===== config.mk =====
export PLATFORM = asap7
export DESIGN_NAME = rr_arb_mux_flat
export DESIGN_NICKNAME = d
export VERILOG_FILES = /design/src/rtl/rr_arb_mux_if.sv /design/src/rtl/rr_arb_mux.sv /design/src/flat_wrapper.sv
export SDC_FILE = /design/constraint.sdc
export NUM_CORES = 1
export LEC_CHECK = 0
export BUFFER_PORTS_ARGS = -buffer_cell BUFx4_ASAP7_75t_R
export CAP_MARGIN = 10
export CORE_UTILIZATION = 43
export CORNER = WC
export CTS_BUF_LIST = BUFx8_ASAP7_75t_R BUFx16f_ASAP7_75t_R
export DETAILED_ROUTE_END_ITERATION = 10
export MAX_ROUTING_LAYER = M5
export PLACE_DENSITY_LB_ADDON = 0.15
export SETUP_SLACK_MARGIN = 2.0
export SYNTH_ARGS = -nofsm -noshare
export SYNTH_HDL_FRONTEND = slang
export SYNTH_SLANG_ARGS = --single-unit
export TNS_END_PERCENT = 10

===== constraint.sdc =====
# times in ps, capacitances in fF
create_clock -name clk_i -period 442 [get_ports clk_i]
set_clock_uncertainty 10 [all_clocks]
set_input_delay 66.3 -clock clk_i [delete_from_list [all_inputs] [get_ports clk_i]]
set_output_delay 66.3 -clock clk_i [all_outputs]
set_load 2 [all_outputs]

===== src/rtl/rr_arb_mux_if.sv =====
`default_nettype none
// ============================================================================
//  Module   : rr_arb_mux_if
//  Purpose  : Handshake/data bundle for the round-robin arbitrating mux.
//             The slave view belongs to the arbiter and the master view to
//             whatever drives the requesters and the downstream consumer.
//  Revision : 1.0  initial release
// ============================================================================
interface rr_arb_mux_if #(
   parameter int NUM_CH = 4,
   parameter int WIDTH  = 32
);
   localparam int SEL_W = $clog2(NUM_CH);

   logic [NUM_CH-1:0]       valid_i;
   logic [NUM_CH*WIDTH-1:0] data_i;
   logic [NUM_CH-1:0]       ready_o;
   logic                    force_en_i;
   logic [SEL_W-1:0]        force_sel_i;
   logic                    valid_o;
   logic [WIDTH-1:0]        data_o;
   logic [SEL_W-1:0]        sel_o;
   logic                    ready_i;

   modport slave (
      input  valid_i, data_i, force_en_i, force_sel_i, ready_i,
      output ready_o, valid_o, data_o, sel_o
   );

   modport master (
      output valid_i, data_i, force_en_i, force_sel_i, ready_i,
      input  ready_o, valid_o, data_o, sel_o
   );
endinterface
`default_nettype wire


===== src/rtl/rr_arb_mux.sv =====
`default_nettype none
// ============================================================================
//  Module   : rr_arb_mux
//  Purpose  : NUM_CH-input, WIDTH-bit round-robin arbitrating multiplexer
//             with a single registered output stage and valid/ready on
//             every input and on the output. A forced-select mode turns it
//             into a plain fixed-select mux.
//  Revision : 1.0  initial release
// ============================================================================
module rr_arb_mux #(
   parameter int NUM_CH = 4,
   parameter int WIDTH  = 32
) (
   input  wire logic   clk_i,
   input  wire logic   rst_i,
   rr_arb_mux_if.slave bus
);
   localparam int SEL_W = $clog2(NUM_CH);
   // Channel 0 must win first after reset, so the pointer starts at the top.
   localparam logic [SEL_W-1:0] c_LAST_RST = SEL_W'(NUM_CH - 1);

   logic              valid_q, valid_d;
   logic [WIDTH-1:0]  data_q,  data_d;
   logic [SEL_W-1:0]  sel_q,   sel_d;
   logic [SEL_W-1:0]  last_q,  last_d;

   logic              w_load;
   logic              w_grant_vld;
   logic [SEL_W-1:0]  w_grant_idx;
   logic [SEL_W-1:0]  w_cand;
   logic [NUM_CH-1:0] w_ready;

   // Arbitration: pick one channel when the output stage can take data.
   always_comb begin
      // Nothing is accepted while reset is held, so ready_o stays low then.
      w_load      = (!valid_q || bus.ready_i) && !rst_i;
      w_grant_vld = 1'b0;
      w_grant_idx = '0;
      w_cand      = '0;
      if (w_load) begin
         if (bus.force_en_i) begin
            // Out-of-range force_sel_i never matches a channel -> no grant.
            for (int k = 0; k < NUM_CH; k++) begin
               if (bus.force_sel_i == SEL_W'(k) && bus.valid_i[k]) begin
                  w_grant_vld = 1'b1;
                  w_grant_idx = SEL_W'(k);
               end
            end
         end else begin
            // Search starts just after the last winner and wraps around.
            for (int off = 1; off <= NUM_CH; off++) begin
               w_cand = SEL_W'((int'(last_q) + off) % NUM_CH);
               if (!w_grant_vld && bus.valid_i[w_cand]) begin
                  w_grant_vld = 1'b1;
                  w_grant_idx = w_cand;
               end
            end
         end
      end
   end

   // One-hot accept towards the granted requester.
   always_comb begin
      w_ready = '0;
      if (w_grant_vld) begin
         w_ready[w_grant_idx] = 1'b1;
      end
   end

   // Next-state of the output register and round-robin pointer.
   always_comb begin
      valid_d = valid_q;
      data_d  = data_q;
      sel_d   = sel_q;
      last_d  = last_q;
      if (w_load) begin
         valid_d = w_grant_vld;
         if (w_grant_vld) begin
            data_d = bus.data_i[int'(w_grant_idx)*WIDTH +: WIDTH];
            sel_d  = w_grant_idx;
            last_d = w_grant_idx;
         end
      end
   end

   // State registers with synchronous reset; a pending output is dropped.
   always_ff @(posedge clk_i) begin
      if (rst_i) begin
         valid_q <= 1'b0;
         data_q  <= '0;
         sel_q   <= '0;
         last_q  <= c_LAST_RST;
      end else begin
         valid_q <= valid_d;
         data_q  <= data_d;
         sel_q   <= sel_d;
         last_q  <= last_d;
      end
   end

   assign bus.ready_o = w_ready;
   assign bus.valid_o = valid_q;
   assign bus.data_o  = data_q;
   assign bus.sel_o   = sel_q;
endmodule
`default_nettype wire


===== src/flat_wrapper.sv =====
// flat-port wrapper written by rule: the top's interface ports become plain ports
module rr_arb_mux_flat 
#(
   parameter int NUM_CH = 4,
   parameter int WIDTH  = 32
)
  (clk_i, rst_i, bus_valid_i, bus_data_i, bus_force_en_i, bus_force_sel_i, bus_ready_i, bus_ready_o, bus_valid_o, bus_data_o, bus_sel_o);
  rr_arb_mux_if #(.NUM_CH(NUM_CH), .WIDTH(WIDTH)) bus_i ();
  input  wire logic clk_i;
  input  wire logic rst_i;
  input wire logic [$bits(bus_i.valid_i)-1:0] bus_valid_i;
  input wire logic [$bits(bus_i.data_i)-1:0] bus_data_i;
  input wire logic [$bits(bus_i.force_en_i)-1:0] bus_force_en_i;
  input wire logic [$bits(bus_i.force_sel_i)-1:0] bus_force_sel_i;
  input wire logic [$bits(bus_i.ready_i)-1:0] bus_ready_i;
  output wire logic [$bits(bus_i.ready_o)-1:0] bus_ready_o;
  output wire logic [$bits(bus_i.valid_o)-1:0] bus_valid_o;
  output wire logic [$bits(bus_i.data_o)-1:0] bus_data_o;
  output wire logic [$bits(bus_i.sel_o)-1:0] bus_sel_o;
  assign bus_i.valid_i = bus_valid_i;
  assign bus_i.data_i = bus_data_i;
  assign bus_i.force_en_i = bus_force_en_i;
  assign bus_i.force_sel_i = bus_force_sel_i;
  assign bus_i.ready_i = bus_ready_i;
  assign bus_ready_o = bus_i.ready_o;
  assign bus_valid_o = bus_i.valid_o;
  assign bus_data_o = bus_i.data_o;
  assign bus_sel_o = bus_i.sel_o;
  rr_arb_mux #(.NUM_CH(NUM_CH), .WIDTH(WIDTH)) u_core (.clk_i(clk_i), .rst_i(rst_i), .bus(bus_i));
endmodule

===== asap7_excerpts/config.mk =====
# Excerpt of asap7/config.mk
# A value set with ?= is a default, which the design's own settings replace.
export DONT_USE_CELLS          = *x1p*_ASAP7* *xp*_ASAP7*
export DONT_USE_CELLS          += SDF* ICG*
export IO_PLACER_H             ?= M4
export IO_PLACER_V             ?= M5
export PLACE_DENSITY ?= 0.60
export MIN_ROUTING_LAYER       ?= M2
export MIN_CLK_ROUTING_LAYER   ?= M4
export MAX_ROUTING_LAYER       ?= M7

===== asap7_excerpts/tech.lef =====
# Excerpt of asap7/lef/asap7_tech_1x_201209.lef
LAYER M1
  TYPE ROUTING ;
  DIRECTION VERTICAL ;
  PITCH 0.036 ;
  WIDTH 0.018 ;
END M1
LAYER M2
  TYPE ROUTING ;
  DIRECTION HORIZONTAL ;
  WIDTH 0.018 ;
  PITCH 0.045 0.036 ;
END M2
LAYER M3
  TYPE ROUTING ;
  DIRECTION VERTICAL ;
  PITCH 0.036 ;
  WIDTH 0.018 ;
END M3
LAYER M4
  TYPE ROUTING ;
  DIRECTION HORIZONTAL ;
  PITCH 0.048 ;
  WIDTH 0.024 ;
END M4
LAYER M5
  TYPE ROUTING ;
  DIRECTION VERTICAL ;
  PITCH 0.048 ;
  WIDTH 0.024 ;
END M5
LAYER M6
  TYPE ROUTING ;
  DIRECTION HORIZONTAL ;
  PITCH 0.064 ;
  WIDTH 0.032 ;
END M6
LAYER M7
  TYPE ROUTING ;
  DIRECTION VERTICAL ;
  PITCH 0.064 ;
  WIDTH 0.032 ;
  TYPE ROUTING ;
  DIRECTION VERTICAL ;
END M7
# Excerpt of asap7/lef/asap7sc7p5t_28_R_1x_220121a.lef
SITE asap7sc7p5t
  CLASS CORE ;
  SIZE 0.054 BY 0.270 ;
END asap7sc7p5t

===== asap7_excerpts/setRC.tcl =====
# Excerpt of asap7/setRC.tcl
# Resistance in kohm and capacitance in fF, per um of wire. Final timing uses extracted values instead.
set_layer_rc -layer M2 -resistance 4.62311E-02 -capacitance 1.84542E-01
set_layer_rc -layer M3 -resistance 3.63251E-02 -capacitance 1.53955E-01
set_layer_rc -layer M4 -resistance 2.03083E-02 -capacitance 1.89434E-01
set_layer_rc -layer M5 -resistance 1.93005E-02 -capacitance 1.71593E-01
set_layer_rc -layer M6 -resistance 1.18619E-02 -capacitance 1.76146E-01
set_layer_rc -layer M7 -resistance 1.25311E-02 -capacitance 1.47030E-01
set_wire_rc -signal -resistance 3.23151E-02 -capacitance 1.73323E-01
set_wire_rc -clock -resistance 5.13971E-02 -capacitance 1.44549E-01

===== asap7_excerpts/cells.lib =====
/* Parts of the Liberty data used for synthesis and timing (excerpt, values as in the source). It
   holds, for a selection of cell families, the type with the most total area after synthesis of run
   1. Some cells of the worst setup path after synthesis of run 1 are included. Some of that path's
   arcs have their delay table, in full. The other tables are samples, cut to their first index
   points. Units and nominal conditions, the same in each file, are given once. Everything else is
   left out. */
/* asap7/lib/NLDM/asap7sc7p5t_AO_RVT_SS_nldm_211120.lib.gz */
library (asap7sc7p5t_AO_RVT_SS_nldm_211120) {
  delay_model : table_lookup;
  capacitive_load_unit (1,ff);
  leakage_power_unit : "1pW";
  time_unit : "1ps";
  voltage_unit : "1V";
  nom_temperature : 100;
  nom_voltage : 0.63;
  operating_conditions (PVT_0P63V_100C) {
    process : 1;
    temperature : 100;
    voltage : 0.63;
  }
  lu_table_template (delay_template_7x7_x1) {
    variable_1 : input_net_transition;
    variable_2 : total_output_net_capacitance;
  }
  cell (AO221x1_ASAP7_75t_R) {
    area : 0.1458;
    leakage_power () {
      value : 1552.65;
    }
    pin (Y) {
      direction : output;
      function : "(A1 * A2) + (B1 * B2) + (C)";
      max_capacitance : 46.08;
    }
    pin (A1) {
      direction : input;
      capacitance : 0.437155;
      rise_capacitance : 0.434319;
      fall_capacitance : 0.437155;
    }
    pin (A2) {
      direction : input;
      capacitance : 0.404668;
      rise_capacitance : 0.403759;
      fall_capacitance : 0.404668;
    }
    pin (B1) {
      direction : input;
      capacitance : 0.483656;
      rise_capacitance : 0.483545;
      fall_capacitance : 0.483656;
    }
    pin (B2) {
      direction : input;
      capacitance : 0.451061;
      rise_capacitance : 0.451061;
      fall_capacitance : 0.44697;
    }
    pin (C) {
      direction : input;
      capacitance : 0.447895;
      rise_capacitance : 0.443705;
      fall_capacitance : 0.447895;
    }
  }
  cell (AOI211x1_ASAP7_75t_R) {
    area : 0.17496;
    pin (Y) {
      direction : output;
      function : "(!A1 * !B * !C) + (!A2 * !B * !C)";
      max_capacitance : 46.08;
      timing () {
        related_pin : "A1";
        timing_sense : negative_unate;
        timing_type : combinational;
        cell_fall (delay_template_7x7_x1) {
          index_1 ("5, 10, 20, 40, 80, 160, 320");
          index_2 ("0.72, 1.44, 2.88, 5.76, 11.52, 23.04, 46.08");
          values ( \
            "20.0513, 26.5574, 39.3352, 64.6079, 114.926, 215.311, 415.942", \
            "21.3369, 27.8431, 40.6464, 65.9334, 116.217, 216.664, 417.283", \
            "23.917, 30.4087, 43.3054, 68.5675, 118.867, 219.301, 419.899", \
            "29.0513, 35.7462, 48.6161, 73.9277, 124.267, 224.725, 425.278", \
            "37.3267, 45.2822, 59.1194, 84.3061, 134.562, 235.325, 435.829", \
            "50.3652, 59.7646, 76.7004, 105.448, 156.728, 257.14, 457.487", \
            "69.8661, 82.2833, 103.992, 139.109, 197.706, 300.8, 500.796" \
          );
        }
      }
    }
    pin (A1) {
      direction : input;
      capacitance : 0.760731;
      rise_capacitance : 0.758134;
      fall_capacitance : 0.760731;
    }
    pin (A2) {
      direction : input;
      capacitance : 0.842862;
      rise_capacitance : 0.833361;
      fall_capacitance : 0.842862;
    }
    pin (B) {
      direction : input;
      capacitance : 0.820116;
      rise_capacitance : 0.811382;
      fall_capacitance : 0.820116;
    }
    pin (C) {
      direction : input;
      capacitance : 0.904409;
      rise_capacitance : 0.904409;
      fall_capacitance : 0.901558;
    }
  }
}
/* asap7/lib/NLDM/asap7sc7p5t_OA_RVT_SS_nldm_211120.lib.gz */
library (asap7sc7p5t_OA_RVT_SS_nldm_211120) {
  cell (OA211x2_ASAP7_75t_R) {
    area : 0.11664;
    leakage_power () {
      value : 2244.72;
    }
    pin (Y) {
      direction : output;
      function : "(A1 * B * C) + (A2 * B * C)";
      max_capacitance : 92.16;
    }
    pin (A1) {
      direction : input;
      capacitance : 0.452518;
      rise_capacitance : 0.450054;
      fall_capacitance : 0.452518;
    }
    pin (A2) {
      direction : input;
      capacitance : 0.481403;
      rise_capacitance : 0.481403;
      fall_capacitance : 0.480953;
    }
    pin (B) {
      direction : input;
      capacitance : 0.364942;
      rise_capacitance : 0.364942;
      fall_capacitance : 0.359935;
    }
    pin (C) {
      direction : input;
      capacitance : 0.375156;
      rise_capacitance : 0.375156;
      fall_capacitance : 0.368269;
    }
  }
}
/* asap7/lib/NLDM/asap7sc7p5t_SEQ_RVT_SS_nldm_220123.lib */
library (asap7sc7p5t_SEQ_RVT_SS_nldm_220123) {
  power_lut_template (passive_power_template_7x1) {
    variable_1 : input_transition_time;
  }
  cell (DFFHQNx1_ASAP7_75t_R) {
    area : 0.2916;
    leakage_power () {
      value : 3148.24;
    }
    pin (QN) {
      direction : output;
      function : "IQN";
      max_capacitance : 46.08;
    }
    pin (CLK) {
      direction : input;
      capacitance : 0.446638;
      rise_capacitance : 0.446567;
      fall_capacitance : 0.446638;
      internal_power () {
        when : "(!D * !QN)";
        fall_power (passive_power_template_7x1) {
          index_1 ("5, 10");
          values ( \
            "0.451302, 0.449199" \
          );
        }
      }
    }
    pin (D) {
      direction : input;
      capacitance : 0.524726;
      rise_capacitance : 0.524726;
      fall_capacitance : 0.518657;
    }
    ff (IQN,IQNN) {
      clocked_on : "CLK";
      next_state : "!D";
    }
  }
}
/* asap7/lib/NLDM/asap7sc7p5t_SIMPLE_RVT_SS_nldm_211120.lib.gz */
library (asap7sc7p5t_SIMPLE_RVT_SS_nldm_211120) {
  lu_table_template (delay_template_7x7_x1) {
    variable_1 : input_net_transition;
    variable_2 : total_output_net_capacitance;
  }
  cell (AND3x1_ASAP7_75t_R) {
    area : 0.08748;
    leakage_power () {
      value : 1507.8;
    }
    pin (Y) {
      direction : output;
      function : "(A * B * C)";
      max_capacitance : 46.08;
    }
    pin (A) {
      direction : input;
      capacitance : 0.548668;
      rise_capacitance : 0.547046;
      fall_capacitance : 0.548668;
    }
    pin (B) {
      direction : input;
      capacitance : 0.511133;
      rise_capacitance : 0.511133;
      fall_capacitance : 0.501984;
    }
    pin (C) {
      direction : input;
      capacitance : 0.510343;
      rise_capacitance : 0.510343;
      fall_capacitance : 0.499426;
    }
  }
  cell (NAND2x2_ASAP7_75t_R) {
    area : 0.1458;
    pin (Y) {
      direction : output;
      function : "(!A) + (!B)";
      max_capacitance : 92.16;
      timing () {
        related_pin : "A";
        timing_sense : negative_unate;
        timing_type : combinational;
        cell_rise (delay_template_7x7_x1) {
          index_1 ("5, 10, 20, 40, 80, 160, 320");
          index_2 ("1.44, 2.88, 5.76, 11.52, 23.04, 46.08, 92.16");
          values ( \
            "14.9788, 19.7408, 29.1277, 47.7103, 84.7072, 158.603, 306.278", \
            "16.5753, 21.4107, 30.8339, 49.3791, 86.3602, 160.253, 307.951", \
            "20.1572, 24.9434, 34.3372, 53.0471, 89.985, 163.855, 311.448", \
            "26.9107, 32.4294, 42.0363, 60.6491, 97.5008, 171.612, 319.225", \
            "36.1558, 43.7543, 56.1302, 75.4847, 112.696, 186.399, 333.479", \
            "49.1824, 59.5327, 76.3554, 102.763, 143.117, 216.346, 364.073", \
            "67.3829, 81.1114, 104.489, 140.432, 195.75, 278.498, 424.51" \
          );
        }
      }
    }
    pin (A) {
      direction : input;
      capacitance : 1.79122;
      rise_capacitance : 1.79122;
      fall_capacitance : 1.73033;
    }
    pin (B) {
      direction : input;
      capacitance : 1.91095;
      rise_capacitance : 1.91095;
      fall_capacitance : 1.90864;
    }
  }
  cell (OR3x2_ASAP7_75t_R) {
    area : 0.10206;
    pin (Y) {
      direction : output;
      function : "(A) + (B) + (C)";
      max_capacitance : 92.16;
      timing () {
        related_pin : "A";
        timing_sense : positive_unate;
        timing_type : combinational;
        cell_fall (delay_template_7x7_x1) {
          index_1 ("5, 10, 20, 40, 80, 160, 320");
          index_2 ("1.44, 2.88, 5.76, 11.52, 23.04, 46.08, 92.16");
          values ( \
            "51.1194, 57.5381, 67.6837, 84.4046, 114.037, 170.513, 282.342", \
            "51.9509, 58.3748, 68.5143, 85.2434, 114.881, 171.363, 283.191", \
            "54.0732, 60.5037, 70.6478, 87.3701, 117.013, 173.489, 285.343", \
            "59.2447, 65.664, 75.7995, 92.5381, 122.189, 178.692, 290.516", \
            "70.4982, 76.9385, 87.0434, 103.805, 133.522, 190.006, 301.823", \
            "86.8614, 93.5856, 104.203, 121.497, 151.642, 208.072, 319.87", \
            "109.759, 116.902, 127.941, 145.408, 175.981, 233.115, 344.993" \
          );
        }
      }
    }
    pin (A) {
      direction : input;
      capacitance : 0.54974;
      rise_capacitance : 0.54974;
      fall_capacitance : 0.548778;
    }
    pin (B) {
      direction : input;
      capacitance : 0.50876;
      rise_capacitance : 0.501622;
      fall_capacitance : 0.50876;
    }
    pin (C) {
      direction : input;
      capacitance : 0.538296;
      rise_capacitance : 0.529822;
      fall_capacitance : 0.538296;
    }
  }
}

## The excerpt's cells in the synthesized netlist of run 1

Instances and area:

| cell type | number | area of all instances (um2) |
|---|---|---|
| DFFHQNx1 | 37 | 10.789 |
| AND3x1 | 67 | 5.861 |
| AO221x1 | 33 | 4.811 |
| OA211x2 | 34 | 3.966 |
| AOI211x1 | 2 | 0.350 |
| OR3x2 | 2 | 0.204 |
| NAND2x2 | 1 | 0.146 |
| other types (15) | 217 | 18.283 |
| all cells | 393 | 44.411 |

## Slew, load and delay along the worst setup path after synthesis of run 1

No wires, ideal clock.

| start of the path | value |
|---|---|
| path type | reg-to-reg |
| launch clock arrival | 0.0 ps |

Arcs:

| cell type | arc | transitions | input transition (ps) | fanout | load capacitance (fF) | arc delay (ps) |
|---|---|---|---|---|---|---|
| DFFHQNx1 | CLK to QN | rise to fall | 0.0 | 4 | 2.08 | 81.2 |
| INVx1 | A to Y | fall to rise | 46.7 | 6 | 3.91 | 45.8 |
| AOI211x1 | A1 to Y | rise to fall | 64.4 | 1 | 0.51 | 31.9 |
| OR3x1 | B to Y | fall to fall | 34.6 | 1 | 0.55 | 47.5 |
| OR3x2 | A to Y | fall to fall | 17.2 | 4 | 3.86 | 63.4 |
| NAND2x2 | A to Y | fall to rise | 35.7 | 4 | 2.47 | 29.3 |
| BUFx4f | A to Y | rise to rise | 32.7 | 10 | 5.67 | 38.1 |
| BUFx4f | A to Y | rise to rise | 26.4 | 10 | 5.71 | 36.1 |
| AO21x1 | A2 to Y | rise to rise | 26.4 | 1 | 0.48 | 29.3 |
| OA211x2 | A2 to Y | rise to rise | 14.4 | 1 | 1.12 | 38.5 |
| BUFx6f | A to Y | rise to rise | 20.5 | 1 | 0.52 | 23.2 |

| end of the path | value |
|---|---|
| arrival | 464.2 ps |
| data required time | 405.1 ps |
| slack | -59.0 ps |

==> run_results.csv, run 1 <==
group,metric,value,unit
die,start_util,0.440,
timing,tns,-1962,ps
global_route,gr-usage-all-layers,0.141,
timing,worst_pin_slew,207,ps
global_route,grt_pass1_wl,2070,um
setup_path,critPathMaxStageDelay,92,ps
die,fp-row-count,37,
synthesis,synthesis.area,44.4,um2
setup_path,critPathArrivalTime,448,ps
cells_and_area,final_common_cell,"BUFx4",
power_and_ir_drop,peakVddDrop,1990,uV
run_status,status,"complete, but fails checks",
synthesis,syn_nets,531,
global_route,grt_max_degree,38,
setup_path,crit_chain,"BUFx3, AND2x4, AO21x1, AOI211x1, AO221x2, BUFx6f, AND3x1, BUFx6f",
job,max_cap_violations,0,
clocking,clock_latency,67,ps
synthesis,synth_cells,393,
cells_and_area,syn2layout_area_growth,45.0,%
detailed_routing,dr.pass1.iters,6,
clocking,root_buffer,"BUFx8",
placement,dp_cells,612,
die,io_pins,177,
clocking,cts_num_sinks,37,
setup_path,worstReg2RegStart,"u_core.last_q[1]$_SDFFE_PP1P_",
timing,relSlewSlack,0.353,
cells_and_area,fin_cells,627,
setup_path,path_common_cell,"BUFx6f",
synthesis,synth-seq-area-share,0.243,
min_path,min_path_cells,3,
clocking,htree_levels,2,
timing,final-max-slew-violation-count,0,
cells_and_area,finish.utilization,0.639,
timing,hold_viol,0,
clocking,clk_pin_slew_worst_paths,24,ps
die,die_h,12.2,um
timing,fmax,1.91,GHz
timing,hold_ws,45.3,ps
setup_path,cp_max_fo,7,
setup_path,regToRegEndpoint,"u_core.bus.data_o[18]$_SDFFE_PP0P_",
setup_path,r2r_slack,-71,ps
setup_path,worstSetupPathType,"flip-flop to output pin",
clocking,cts_buffer_depth,2,
min_path,hold_end,"u_core.bus.sel_o[0]$_SDFFE_PP0P_",
placement,io_buffers,176,
min_path,hold_class,"primary input to flip-flop",
die,die_w,12.2,um
die,dieArea,148,um2
setup_path,cp-start-kind,"flip-flop",
timing,rsz0062_at_grt,"yes",
detailed_routing,drc,0,
setup_path,r2r_cells,9,
power_and_ir_drop,p_per_area,4470,nW/um2
setup_path,slowest_stage,"DFFHQNx1",
timing,setup_viol,36,
timing,min_period,524,ps
synthesis,synth_cell_types,22,
detailed_routing,routedWlPerCell,2.13,um
die,core_area,101,um2
power_and_ir_drop,power_leakage,0.889,uW
clocking,cts_tree,"built",
cells_and_area,mostFrequentLayoutCells,"172 x BUFx4, 67 x AND3x1, 42 x INVx1",
timing,period_share,1.19,
global_route,grt-ovfl-total,0,
setup_path,end_kind,"output pin",
detailed_routing,routed_wl,1330,um
clocking,ctsHoldBuffers,0,
synthesis,syn_avg_cell_area,0.113,um2
placement,place_area,61.4,um2
min_path,worstHoldStart,"rst_i",
detailed_routing,viasPerCell,7.00,
detailed_routing,postRouteAntennaNets,0,
cells_and_area,fin_nets,690,
detailed_routing,dr.first_iter.drc_count,136,
cells_and_area,diodes,0,
cells_and_area,drive_gt1_frac,0.566,
placement,place_congestion,0.564,
cells_and_area,final_cell_area,64.4,um2
detailed_routing,vias,4391,
synthesis,synth-seq-cells,37,
clocking,cts_buffers,5,
setup_path,worstPathRequired,366,ps
timing,worst_slack,-82.4,ps
run_status,violations,"negative setup slack",
synthesis,yosys_warnings,1,
global_route,grt_pass1_vias,4360,
placement,dp_hpwl,1010,um
[flip-flops by register name, indices dropped and copies added, names as in the netlist]
signal and count:
u_core.bus.data_o 32, u_core.bus.valid_o 1, u_core.bus.sel_o 2, u_core.last_q 2
[cell usage after synthesis, drive strengths merged]
cell type	n	area, um2
OA21	37	3.78
OA211	34	3.97
NAND2	8	0.758
OR3	6	0.554
AO221	33	4.81
OAI21	1	0.117
INV	44	1.92
AND3	67	5.86
OR5	1	0.117
BUF	71	6.75
AOI211	2	0.350
AND2	4	0.350
AOI21	3	0.350
NOR2	8	0.700
AO21	37	3.24
DFFHQN	37	10.8
[cell families after synthesis]
logic type,after synthesis,share of synthesized area
AND/OR/NAND/NOR,94,0.188
flip-flops,37,0.243
AO/OA/AOI/OAI,147,0.374
buffers and inverters,115,0.195
[final cells by class]
cell class	count	area [um2]
Fill cell	552	36.5
Tap cell	74	2.16
Timing Repair Buffer	223	23.2
Clock inverter	2	0.160
Inverter	44	1.95
Sequential cell	37	10.8
Multi-Input combinational cell	241	25.1
Clock buffer	6	1.05
[layer usage]
metal / vias to the layer above / GRT usage / wire [um] / part of all wire
M7: - / - / 0 / 0
M1: 1706 / - / - / -
M4: 118 / 0.0306 / 110 / 0.082
M5: 0 / 0.0595 / 127 / 0.095
M3: 326 / 0.208 / 606 / 0.45
M2: 2241 / 0.233 / 488 / 0.37
M6: 0 / - / 0 / 0
[worst max-delay path, delay by kind of cell, from the launching register on]
kind / cells / cell delay [ps]
AOI/OAI and AO/OA: 3 / 113
and+or+nand+nor: 2 / 69
buffers and inverters: 3 / 105
DFF: 1 / 92
[report_power, final]
group / internal [uW] / switching [uW] / leakage (uW) / total [uW]
sequential: 89.5 / 2.59 / 0.104 / 92.2
combinational: 77.3 / 50.3 / 0.764 / 128
clock: 37.7 / 29.5 / 0.0223 / 67.2
[worst max-delay path by stage]
stage / startpoint / endpoint / cells past startpoint / slack, ps
after detailed placement: bus_valid_i[1] / u_core.bus.data_o[5]$_SDFFE_PP0P_ / 9 / -49
after CTS: u_core.last_q[1]$_SDFFE_PP1P_ / bus_ready_o[2] / 8 / -83
after global routing: u_core.last_q[1]$_SDFFE_PP1P_ / bus_ready_o[2] / 8 / -95
after global placement: bus_valid_i[1] / u_core.bus.data_o[19]$_SDFFE_PP0P_ / 9 / -43
after floorplan: u_core.last_q[1]$_SDFFE_PP1P_ / u_core.bus.data_o[19]$_SDFFE_PP0P_ / 10 / -35
final: u_core.last_q[1]$_SDFFE_PP1P_ / bus_ready_o[2] / 8 / -82
[per-stage QoR]
step,total power (uW),setup slack [ps]
after floorplan,179,-35.0
final,288,-82.4
after detailed placement,216,-48.7
after global placement,215,-43.2
after global routing,297,-94.8
after CTS,287,-83.1
[timing repair]
item / 4_1_cts / 5_1_grt
setup buffers: 7 / 0
pin swaps: 26 / 2
resized for setup: 27 / 4
endpoints found under the setup margin: 36 / 37
endpoints found under the hold margin: 0 / 0
(Power assumes the default switching activity.)
==> run 2: changes to the inputs <==
--- a/config.mk
+++ b/config.mk
@@ -12,8 +12,9 @@
 export CTS_BUF_LIST = BUFx8_ASAP7_75t_R BUFx16f_ASAP7_75t_R
 export DETAILED_ROUTE_END_ITERATION = 10
 export MAX_ROUTING_LAYER = M5
-export PLACE_DENSITY_LB_ADDON = 0.15
+export PLACE_DENSITY = 0.76
 export SETUP_SLACK_MARGIN = 2.0
+export SLEW_MARGIN = 30
 export SYNTH_ARGS = -nofsm -noshare
 export SYNTH_HDL_FRONTEND = slang
 export SYNTH_SLANG_ARGS = --single-unit
==> run_results.csv, run 2 (synthesis results as in run 1) <==
group,metric,value,unit
detailed_routing,drc,0,
setup_path,cp_max_fo,6,
detailed_routing,dr.first_iter.drc_count,178,
clocking,clk_pin_slew_worst_paths,24,ps
die,die_w,12.2,um
detailed_routing,routedWlPerCell,2.11,um
setup_path,critPathArrivalTime,449,ps
cells_and_area,mostFrequentLayoutCells,"172 x BUFx4, 67 x AND3x1, 43 x INVx1",
clocking,htree_levels,2,
detailed_routing,viasPerCell,6.97,
timing,relSlewSlack,0.359,
clocking,cts_buffer_depth,2,
cells_and_area,register_area,10.8,um2
cells_and_area,diodes,0,
clocking,cts_tree,"built",
placement,place_congestion,0.586,
clocking,ctsHoldBuffers,0,
timing,hold_ws,44.8,ps
timing,period_share,1.19,
clocking,clock_latency,68,ps
run_status,violations,"negative setup slack",
timing,worst_pin_slew,205,ps
cells_and_area,finish.utilization,0.643,
min_path,hold_class,"primary input to flip-flop",
timing,setup_viol,37,
clocking,cts_buffers,5,
die,core_area,101,um2
placement,io_buffers,176,
detailed_routing,routed_wl,1330,um
detailed_routing,vias,4401,
job,max_cap_violations,0,
clocking,root_buffer,"BUFx8",
run_status,status,"complete, but fails checks",
detailed_routing,dr.pass1.iters,4,
timing,worst_slack,-83.7,ps
timing,fmax,1.90,GHz
placement,place_area,61.5,um2
timing,hold_viol,0,
die,fp-row-count,37,
die,die_h,12.2,um
power_and_ir_drop,power_leakage,0.903,uW
global_route,grt-ovfl-total,0,
cells_and_area,syn2layout_area_growth,46.2,%
setup_path,end_kind,"output pin",
power_and_ir_drop,peakVddDrop,1670,uV
timing,rsz0062_at_grt,"yes",
global_route,gr-usage-all-layers,0.140,
die,dieArea,148,um2
cells_and_area,fin_nets,694,
global_route,grt_pass1_wl,2070,um
timing,min_period,526,ps
setup_path,cp-start-kind,"flip-flop",
cells_and_area,final_common_cell,"BUFx4",
placement,dp_hpwl,1000,um
cells_and_area,drive_gt1_frac,0.567,
cells_and_area,fill_cells,596,
setup_path,worstSetupPathType,"flip-flop to output pin",
global_route,grt_pass1_vias,4328,
die,io_pins,177,
cells_and_area,final_cell_area,64.9,um2
cells_and_area,largest_reg_flops,32,
setup_path,worstPathRequired,366,ps
cells_and_area,multi_input_area,25.1,um2
timing,final-max-slew-violation-count,0,
die,start_util,0.440,
clocking,cts_num_sinks,37,
power_and_ir_drop,p_per_area,4350,nW/um2
global_route,grt_max_degree,40,
detailed_routing,postRouteAntennaNets,0,
-- run 2: critical path, cell delays in order (launching register included) --
cell,delay (ps)
DFFHQNx1,95
INVx2,34
AOI211x1,28
OR3x1,47
OR3x2,62
BUFx6f,36
AND2x4,32
NOR2x1,19
BUFx6f,27
-- run 2: area by class of cell --
cell class	count	share of cell area
Clock inverter	3	0.00247
Tap cell	74	0.0332
Sequential cell	37	0.166
Clock buffer	5	0.0135
Inverter	44	0.0301
Timing Repair Buffer	227	0.367
Multi-Input combinational cell	241	0.387
-- run 2: final timing paths --
kind	startpoint	end	slack [ps]	cells after the start
min reg2reg	u_core.bus.sel_o[0]$_SDFFE_PP0P_	u_core.bus.sel_o[0]$_SDFFE_PP0P_	94	2
min	rst_i	u_core.bus.sel_o[0]$_SDFFE_PP0P_	45	3
max	u_core.last_q[1]$_SDFFE_PP1P_	bus_ready_o[0]	-84	8
max reg2reg	u_core.last_q[1]$_SDFFE_PP1P_	u_core.bus.data_o[21]$_SDFFE_PP0P_	-61	10
-- run 2: routing by layer --
| metal | vias up | wire [um] | track usage |
|---|---|---|---|
| M3 | 363 | 608 | 0.209 |
| M2 | 2195 | 464 | 0.224 |
| M7 | - | 0 | - |
| M6 | 0 | 0 | - |
| M1 | 1714 | - | - |
| M4 | 129 | 124 | 0.0261 |
| M5 | 0 | 135 | 0.0667 |
-- run 2: repair_timing --
item	4_1_cts	5_1_grt
resized for setup	32	13
setup buffers	10	1
endpoints found under the setup margin	37	39
pin swaps	10	2
cloned	1	0
-- run 2: power by group --
group / total, uW / switching [uW] / internal (uW)
sequential: 92.3 / 2.64 / 89.6
combinational: 131 / 50.9 / 79.2
clock: 58.9 / 27.5 / 31.3
total: 282 / 81.1 / 200
-- run 2: stage by stage --
stage	setup TNS (ps)	total power [uW]	setup WS, ps	instances
after global routing	-2190	291	-96.2	631
final	-1757	282	-83.7	631
after CTS	-1858	281	-84.6	630
after detailed placement	-1417	216	-44.9	611
after floorplan	-1204	179	-35.0	393
after global placement	-1261	216	-40.2	611
